**src/rtl/sha256d_pkg.sv**
```systemverilog
// ---------------------------------------------------------------------------
// sha256d_pkg
// Shared definitions for the SHA-256d nonce scheduler:
//   - sched_state_e : scheduler FSM encoding (also driven out for debug)
//   - HDR_WORDS     : number of 32-bit header words (80-byte block header)
//   - TGT_BASE      : first host address of the target words (MS word first)
//   - NEND_ADDR     : host address of the nonce_end register
//   - bswap256()    : full 256-bit byte reversal (byte 0 becomes the MS byte)
// ---------------------------------------------------------------------------
package sha256d_pkg;

  localparam int HDR_WORDS = 20;
  localparam int TGT_BASE  = 20;
  localparam int TGT_WORDS = 8;
  localparam int NEND_ADDR = 28;

  typedef enum logic [1:0] {
    ST_IDLE   = 2'd0,
    ST_LAUNCH = 2'd1,
    ST_HASH   = 2'd2,
    ST_CHECK  = 2'd3
  } sched_state_e;

  // The hasher emits its digest in little-endian byte order; the comparison
  // against the target needs the big-endian numeric value.
  function automatic logic [255:0] bswap256(input logic [255:0] x);
    logic [255:0] r;
    r = '0;
    for (int i = 0; i < 32; i++) begin
      r[8*i +: 8] = x[8*(31-i) +: 8];
    end
    return r;
  endfunction

endpackage

```
**src/rtl/sha256d_target_cmp.sv**
```systemverilog
// ---------------------------------------------------------------------------
// sha256d_target_cmp
// Combinational 256-bit unsigned "value <= target" compare.
// Ports:
//   value  in  256 : byte-reversed double hash (numeric value)
//   target in  256 : difficulty target (numeric value)
//   le     out 1   : value <= target
// ---------------------------------------------------------------------------
module sha256d_target_cmp (
  input  logic [255:0] value,
  input  logic [255:0] target,
  output logic         le
);

  assign le = (value <= target);

endmodule

```
**src/rtl/sha256d_nonce_scheduler.sv**
```systemverilog
// ---------------------------------------------------------------------------
// sha256d_nonce_scheduler
// Job controller that drives sha256d_wrapper through a nonce search over one
// 80-byte block header. Holds the header, the 256-bit target and nonce_end,
// serves the hasher's word requests (substituting the live nonce at
// NONCE_WORD), checks each double hash against the target and steps the nonce
// until a hit, range exhaustion or a host stop.
// Ports:
//   clk, rst_n             : clock, asynchronous active-low reset
//   cfg_we/cfg_addr/wdata  : host writes (0-19 header, 20-27 target MS first,
//                            28 nonce_end); accepted only while idle
//   go, stop               : start / abort pulses
//   h_start                : one-cycle start pulse to the hasher
//   h_addr/h_rq            : hasher word request
//   h_data/h_rdy           : registered word response
//   h_hash/h_done          : hasher result and completion pulse
//   busy, found, exhausted : job status (found/exhausted sticky per job)
//   found_nonce            : nonce that produced the hit
//   hash_count             : hashes completed this job (saturating)
//   state_dbg              : current FSM state
//
// Word-request handshake: the hasher raises h_rq with h_addr for one or more
// cycles; every cycle h_rq is sampled high in HASH produces exactly one h_rdy
// pulse on the following cycle with h_data holding the answer. h_data then
// stays unchanged until the next request is answered. No backpressure.
// ---------------------------------------------------------------------------
module sha256d_nonce_scheduler
  import sha256d_pkg::*;
#(
  parameter int NONCE_WORD = 19
) (
  input  logic         clk,
  input  logic         rst_n,
  input  logic         cfg_we,
  input  logic [4:0]   cfg_addr,
  input  logic [31:0]  cfg_wdata,
  input  logic         go,
  input  logic         stop,
  output logic         h_start,
  input  logic [4:0]   h_addr,
  input  logic         h_rq,
  output logic [31:0]  h_data,
  output logic         h_rdy,
  input  logic [255:0] h_hash,
  input  logic         h_done,
  output logic         busy,
  output logic         found,
  output logic         exhausted,
  output logic [31:0]  found_nonce,
  output logic [31:0]  hash_count,
  output logic [1:0]   state_dbg
);

  sched_state_e state;

  logic [31:0]  hdr [0:HDR_WORDS-1];
  logic [31:0]  tgt [0:TGT_WORDS-1];
  logic [31:0]  nonce_end;
  logic [31:0]  nonce;
  logic         stop_pend;
  // Digest captured on h_done so CHECK does not depend on the hasher holding
  // h_hash after its completion pulse.
  logic [255:0] hash_q;

  logic [255:0] target;
  logic [255:0] hash_v;
  logic         hit;
  logic         at_end;

  assign target = {tgt[0], tgt[1], tgt[2], tgt[3], tgt[4], tgt[5], tgt[6], tgt[7]};
  assign hash_v = bswap256(hash_q);
  assign at_end = (nonce == nonce_end);
  assign state_dbg = state;

  sha256d_target_cmp u_cmp (
    .value  (hash_v),
    .target (target),
    .le     (hit)
  );

  always_ff @(posedge clk or negedge rst_n) begin
    if (!rst_n) begin
      state       <= ST_IDLE;
      for (int i = 0; i < HDR_WORDS; i++) hdr[i] <= '0;
      for (int i = 0; i < TGT_WORDS; i++) tgt[i] <= '0;
      nonce_end   <= '0;
      nonce       <= '0;
      stop_pend   <= 1'b0;
      hash_q      <= '0;
      busy        <= 1'b0;
      found       <= 1'b0;
      exhausted   <= 1'b0;
      found_nonce <= '0;
      hash_count  <= '0;
      h_start     <= 1'b0;
      h_rdy       <= 1'b0;
      h_data      <= '0;
    end else begin
      h_start <= 1'b0;
      h_rdy   <= 1'b0;

      // A stop can only abandon the job between hashes; remember it until
      // the next CHECK.
      if (stop && state != ST_IDLE) stop_pend <= 1'b1;

      case (state)
        ST_IDLE: begin
          if (cfg_we) begin
            if (cfg_addr < 5'(HDR_WORDS))
              hdr[cfg_addr] <= cfg_wdata;
            else if (cfg_addr < 5'(NEND_ADDR))
              tgt[3'(cfg_addr - 5'(TGT_BASE))] <= cfg_wdata;
            else if (cfg_addr == 5'(NEND_ADDR))
              nonce_end <= cfg_wdata;
          end
          if (go) begin
            found      <= 1'b0;
            exhausted  <= 1'b0;
            hash_count <= '0;
            // A same-cycle write to the nonce word must be seen by go.
            nonce      <= (cfg_we && cfg_addr == 5'(NONCE_WORD)) ? cfg_wdata
                                                                  : hdr[NONCE_WORD];
            busy       <= 1'b1;
            h_start    <= 1'b1;
            state      <= ST_LAUNCH;
          end
        end

        ST_LAUNCH: begin
          state <= ST_HASH;
        end

        ST_HASH: begin
          if (h_rq) begin
            h_rdy <= 1'b1;
            if (h_addr == 5'(NONCE_WORD))
              h_data <= nonce;
            else if (h_addr < 5'(HDR_WORDS))
              h_data <= hdr[h_addr];
            else
              h_data <= '0;
          end
          if (h_done) begin
            hash_q <= h_hash;
            state  <= ST_CHECK;
          end
        end

        ST_CHECK: begin
          if (hash_count != '1) hash_count <= hash_count + 32'd1;
          if (hit) begin
            found       <= 1'b1;
            found_nonce <= nonce;
            busy        <= 1'b0;
            stop_pend   <= 1'b0;
            state       <= ST_IDLE;
          end else if (at_end || stop_pend || stop) begin
            exhausted <= at_end;
            busy      <= 1'b0;
            stop_pend <= 1'b0;
            state     <= ST_IDLE;
          end else begin
            nonce   <= nonce + 32'd1;
            h_start <= 1'b1;
            state   <= ST_LAUNCH;
          end
        end

        default: state <= ST_IDLE;
      endcase
    end
  end

endmodule

```
**config.mk**
```make
export PLATFORM = asap7
export DESIGN_NAME = sha256d_nonce_scheduler
export DESIGN_NICKNAME = d
export VERILOG_FILES = /design/src/rtl/sha256d_pkg.sv /design/src/rtl/sha256d_target_cmp.sv /design/src/rtl/sha256d_nonce_scheduler.sv
export SDC_FILE = /design/constraint.sdc
export NUM_CORES = 2
export LEC_CHECK = 0
export BUFFER_PORTS_ARGS = -buffer_cell BUFx2_ASAP7_75t_R
export CORE_ASPECT_RATIO = 1.25
export CORE_MARGIN = 1
export CORE_UTILIZATION = 63
export CORNER = BC
export CTS_BUF_LIST = BUFx8_ASAP7_75t_R
export CTS_CLUSTER_SIZE = 40
export DETAILED_ROUTE_END_ITERATION = 12
export PLACE_DENSITY = 0.89
export SLEW_MARGIN = 20
export SYNTH_ARGS = -nofsm -noshare
export SYNTH_HDL_FRONTEND = slang
export SYNTH_SLANG_ARGS = --single-unit
```
**constraint.sdc**
```tcl
# times in ps, capacitances in fF
create_clock -name clk -period 380 [get_ports clk]
set_input_delay 19 -clock clk [delete_from_list [all_inputs] [get_ports clk]]
set_output_delay 19 -clock clk [all_outputs]
set_load 2 [all_outputs]
```
Word-level counts from Yosys, hierarchy flattened
Index checks and enable logic that the tools add are counted.

Register bits after elaboration: 1320. Bits in latches: 0. RAM bits: 0. ROM bits: 0. Bits of input ports: 305. Output and inout port bits: 103. Memories: 0.

$add $sub $neg: 3. Multipliers: 0. Div/mod/pow operators: 0. Magnitude comparators: 9. Equal/unequal tests: 16. Shift operators: 0. Muxes and demuxes: 44. Bitwise logic cells: 5. Reductions and logical operators: 21.

Operator list (number): 640-bit bitwise mux (1); 32-bit two-way mux (12); 256-bit bitwise mux (1); 256-bit <= comparator (1); 32-bit binary-select mux with 5-bit select (1); 32-bit demux with 5-bit select (1); 32-bit case mux with 2 select lines (2); 32-bit demux with 3-bit select (1); 32-bit by 1-bit adder with 32-bit output, second input constant (2); 32-bit equality test (1); 32-bit inequality test, second input constant (1); 1-bit two-way mux (18); 5-bit equality test, second input constant (3); 5-bit less-than comparator, second input constant (3); 2-bit inequality test, second input constant (7); 6-bit >= comparator, second input constant (2); 5-bit NOT with 6-bit output (2); 3-bit AND reduction (4); 4-bit AND reduction (3); 1-bit case mux with 2 select lines (4); 2-bit case mux with 4 select lines (1); 2-bit AND reduction (4); 6-bit by 1-bit less-than comparator with 1-bit output, second input constant (1); 5-bit AND reduction (1); other kinds (13) (21).

Depth between registers and ports, before layout
Depth after elaboration: 7. Gate-level depth with buffers: 13. Depth with buffers taken out: 12.

Cells and area by module
Synthesis repeated with hierarchy kept, for this count alone.

Cells, all modules: 7489. Area total of the unflattened synthesis: 1034.597 µm².

By module, submodules not included: sha256d_nonce_scheduler (times used 1, cells each 6542, area each 936.575 µm², sequential area each 500.386 µm²); sha256d_target_cmp (times used 1, cells each 947, area each 98.021 µm², sequential area each 0.000 µm²).

Worst setup path before layout
No wires, ideal clock.

Path kind: reg-to-reg. From: reg hash_q[131]. To: reg nonce[3]. Arrival time: 327.2 ps. Data required time: 365.4 ps. Slack: 38.2 ps. Stages on the path, launching flop included: 14. Buffers on the path: 2. Path through: DFFASRHQNx1 -> XNOR2x2 -> OA211x2 -> AND5x1 -> AND4x1 -> AND4x1 -> AND5x1 -> AND2x2 -> AO22x1 -> OA21x2 -> BUFx6f -> BUFx6f -> AO32x1 -> OR2x2.

Longest elaborated chain between the ends: 3.

RTL lines: start, declared (line sha256d_nonce_scheduler.sv:63) `logic [255:0] hash_q;`; start signal, assigned (line sha256d_nonce_scheduler.sv:144) `hash_q <= h_hash;`; 256-bit <= comparator (line sha256d_target_cmp.sv:15) `assign le = (value <= target);`; 2-bit inequality test (no source line); 4-bit AND reduction (no source line); end signal, assigned (line sha256d_nonce_scheduler.sv:121) `nonce <= (cfg_we && cfg_addr == 5'(NONCE_WORD)) ? cfg_wdata`; end signal, assigned (line sha256d_nonce_scheduler.sv:163) `nonce <= nonce + 32'd1;`; end, declared (line sha256d_nonce_scheduler.sv:59) `logic [31:0] nonce;`.

No other way between the ends. A chain may end at the register's enable or synchronous reset.

Worst setup path in the final report
From: reg tgt (netlist bit target[236]). To: reg nonce[6].

Longest elaborated chain between the ends: 3.

RTL lines: start, declared (line sha256d_nonce_scheduler.sv:57) `logic [31:0] tgt [0:TGT_WORDS-1];`; start signal, assigned by index (line sha256d_nonce_scheduler.sv:112) `tgt[3'(cfg_addr - 5'(TGT_BASE))] <= cfg_wdata;`; 256-bit <= comparator (line sha256d_target_cmp.sv:15); 2-bit inequality test (no source line); 4-bit AND reduction (no source line).

No other way between the ends.

==> results.toml <==
[synth]
yosysWarnings = 1
netlist_area_mm2 = 0.001011
ys.flop_type = "DFFASRHQNx1"
synth.area.top_cells = "DFFASRHQNx1, AO21x1, NOR2x1, BUFx2, XNOR2x2"
synth_seq_cells = 1320
yosysUniqueCellTypes = 48
synth_top_cell_area_share = 0.4949
yosysTopAreaCell = "DFFASRHQNx1"
async_reset_ff_frac = 1.000
ys_seq_area_frac = 0.4949
synth_cells = 6962
avgSynthCellArea_um2 = 0.1452

[placed_design]
portBuffers = 407
place_congestion = 0.6166
hpwl_mm = 16.97
place_inst = 8765
dpl_worst_slack_ps = -1.496

[floorplanning]
die_area_mm2 = 0.001770
pin_count = 408
start_util = 0.6339
num_rows = 165
die_x_um = 37.83
die_height_um = 46.79
coreArea_mm2 = 0.001595

[grt]
grt_max_degree = 128
grt-ovfl-total = 0
m4_usage = 0.1081
grt_usage = 0.2334
m3_usage = 0.4697
grt_busiest_layer = "M3"
grt_use_m2 = 0.4460
grt_first_pass_wirelength_mm = 50.62
grt_pass1_vias = 79440

[power]
cellPowerDensity_mw_per_mm2 = 22500
ir_worst_vdd_v = 0.008615
leakage_nw = 641.4

[detailed_routing]
drc = 0
vias = 93330
post_drt_wl_per_cell_um = 3.550
drtAntennaViolNets = 0
drt-vias-per-instance = 8.774
first_iter_violations = 3877
drt-pass1-iter-count = 6
wl_mm = 37.76

[timing]
setup_viol = 66
min_period_ps = 395.6
slew_viol_final = 0
setup_tns_ps = -492.7
max_clock_freq_mhz = 2528
finalHoldViolations = 0
worst_pin_slew_ps = 318.7
maxSlewHeadroom = 0.004006
setup_ws_ps = -15.59
finalClockSkew_ps = 9.702
period_share = 1.041

[setup_path]
r2r_cells = 12
r2r_slack_ps = -16
r2r_end = "nonce[6]"
worst_setup_path_end_kind = "register"
cp_data_arrival_time_ps = 475
criticalPathCategory = "reg2reg"
startpoint_type = "register"
required_ps = 460
r2r_start = "target[236]"
path_max_fanout = 9

[cells_and_area]
drive_gt1_frac = 0.3473
stdcell_count = 10640
areaGrowthSynthToFinish_pct = 23.35
finalNetCount = 10430
n_fill_cell = 5102
antennaDiodeCount = 0

[cts]
h-tree-depth = 4
clkSlewWorstSetupHoldPaths_ps = 14
cts_tree = "built"
cts-root-buf = "BUFx8"
cts_made_buffers = 145
ctsLongestPathBuffers = 3
insertion_delay_ps = 90
cts_sinks = 1320

[run_status]
status = "finished with violations"
violations = "setup timing"

[worst_hold_path]
holdPathStages = 3
worstHoldStart = "cfg_wdata[6]"
hold_end = "hdr[614]"
holdCritPathClass = "in2reg"

[run]
cap_violations = 0
[Yosys cell counts, types with 10 or more instances]
cell and instances:
AO32x1 17, OR3x1 91, OAI22x1 17, XOR2x2 14, AO22x1 86, AO222x2 10
OA21x2 146, AND3x1 78, BUFx2 524, DFFASRHQNx1 1320, NAND2x1 124, MAJx2 32
AOI22x1 36, AND4x1 54, OAI21x1 81, OR4x1 13, AO221x1 55, OA211x2 234
AOI21x1 27, AO21x1 1567, OR2x2 96, XNOR2x2 187, NOR2x1 1231, INVx1 498
AND5x1 14, AND2x2 324, OA22x2 26
[timing repair]
action                      CTS  global route
pin swaps                     1             6
gates cloned                  1             2
hold buffers               1597             1
hold endpoints to repair   1342            12
gates resized for setup       0            10
setup endpoints to repair    15            65
setup buffers                 0            18
[power breakdown]
group          leakage [nW]  switching [mW]  total (mW)  internal [mW]
Sequential              163            2.62        11.6           9.02
Clock                  28.8            2.02        4.17           2.15
Combinational           450            5.52        12.3           6.73
Total                   641            10.2        28.1           17.9
[state kept, by name (all words and copies together) (netlist names)]
signal       count
target         256
h_start          1
stop_pend        1
nonce_end       32
found_nonce     32
hash_q         256
hdr            640
busy             1
exhausted        1
hash_count      32
h_data          32
nonce           32
state_dbg        2
found            1
h_rdy            1
[per-layer routing]
layer,wire (um),vias to the layer above,share of wire
M1,-,28300,-
M2,7529,45730,0.20
M3,17840,15150,0.47
M4,8099,3728,0.21
M5,3900,360,0.10
M6,258,65,0.0068
M7,131,-,0.0035
[worst max path at each step]
stage,startpoint,cells past startpoint,slack (ps),to
6_report,target[236],12,-16,nonce[6]
5_1_grt,target[236],12,-8,nonce[6]
4_1_cts,hash_q[47],12,2,found_nonce[1]
3_5_place_dp,hash_q[47],12,-1,found_nonce[24]
3_3_place_gp,hash_q[47],12,2,found_nonce[22]
2_1_floorplan,hash_q[131],13,38,nonce[3]
[cells by family after synthesis]
family / Yosys count / synth area share
adders and majority gates: 32 / 0.004153
buffers and inverters: 1039 / 0.06145
DFF: 1320 / 0.4949
other: 1 / 0.00004326
AOI/OAI and AO/OA: 2324 / 0.2282
and+or+nand+nor: 2043 / 0.1790
xor gates and xnor gates: 203 / 0.03223
[critical path, cell delays in order, from the launching register on]
cell and delay (ps):
DFFASRHQNx1 59, AND2x2 23, OA222x2 27, AND4x1 29, AND4x2 35, AND3x4 27
AND4x2 37, AND2x2 22, AOI22x1 14, AO21x2 32, BUFx4f 24, AO32x1 26
AO22x1 23
[cell usage in the layout (no fill, tap or decap), types with 14 or more instances in the layout]
cell type    netlist  layout
AND2x2           324     324
AND3x1            78      62
AND3x2             0      14
AND4x1            54      47
AO21x1          1567    1567
AO221x1           55      55
AO22x1            86      85
AO32x1            17      17
AOI21x1           27      27
AOI22x1           36      36
BUFx2            524    2002
BUFx3              4     153
BUFx6f             7      66
BUFx8              0     178
DFFASRHQNx1     1320    1320
INVx1            498     547
MAJx2             32      32
NAND2x1          124     124
NOR2x1          1231    1231
OA211x2          234     234
OA21x2           146     148
OA22x2            26      26
OAI21x1           81      81
OAI22x1           17      17
OR2x2             96      96
OR3x1             91      90
TIEHIx1            1    1320
XNOR2x2          187     187
XOR2x2            14      14
[metrics by stage]
stage | cell area (um2) | power [mW] | hold slack [ps] | util
4_1_cts | 1244 | 26.39 | 0.03560 | 0.7798
3_3_place_gp | 1092 | 21.20 | 20.25 | 0.6849
6_report | 1247 | 28.06 | 6.172 | 0.7819
2_1_floorplan | 1069 | 19.95 | 2.097 | -
3_5_place_dp | 1092 | 21.45 | 19.59 | 0.6849
5_1_grt | 1247 | 28.21 | 0.4322 | 0.7819
[cell type report]
cell class,count,area [um2],share of cell area
timing repair inverter,1,0.08748,0.00007014
tie,1320,57.74,0.04630
sequential,1320,500.4,0.4012
clock inverter,73,3.835,0.003075
multi-input combinational,4604,449.5,0.3605
timing repair buffer,2229,170.5,0.1367
clock buffer,177,30.97,0.02483
inverter,500,22.02,0.01765
tap,413,12.04,0.009657
Power figures use the tool's default switching activity.
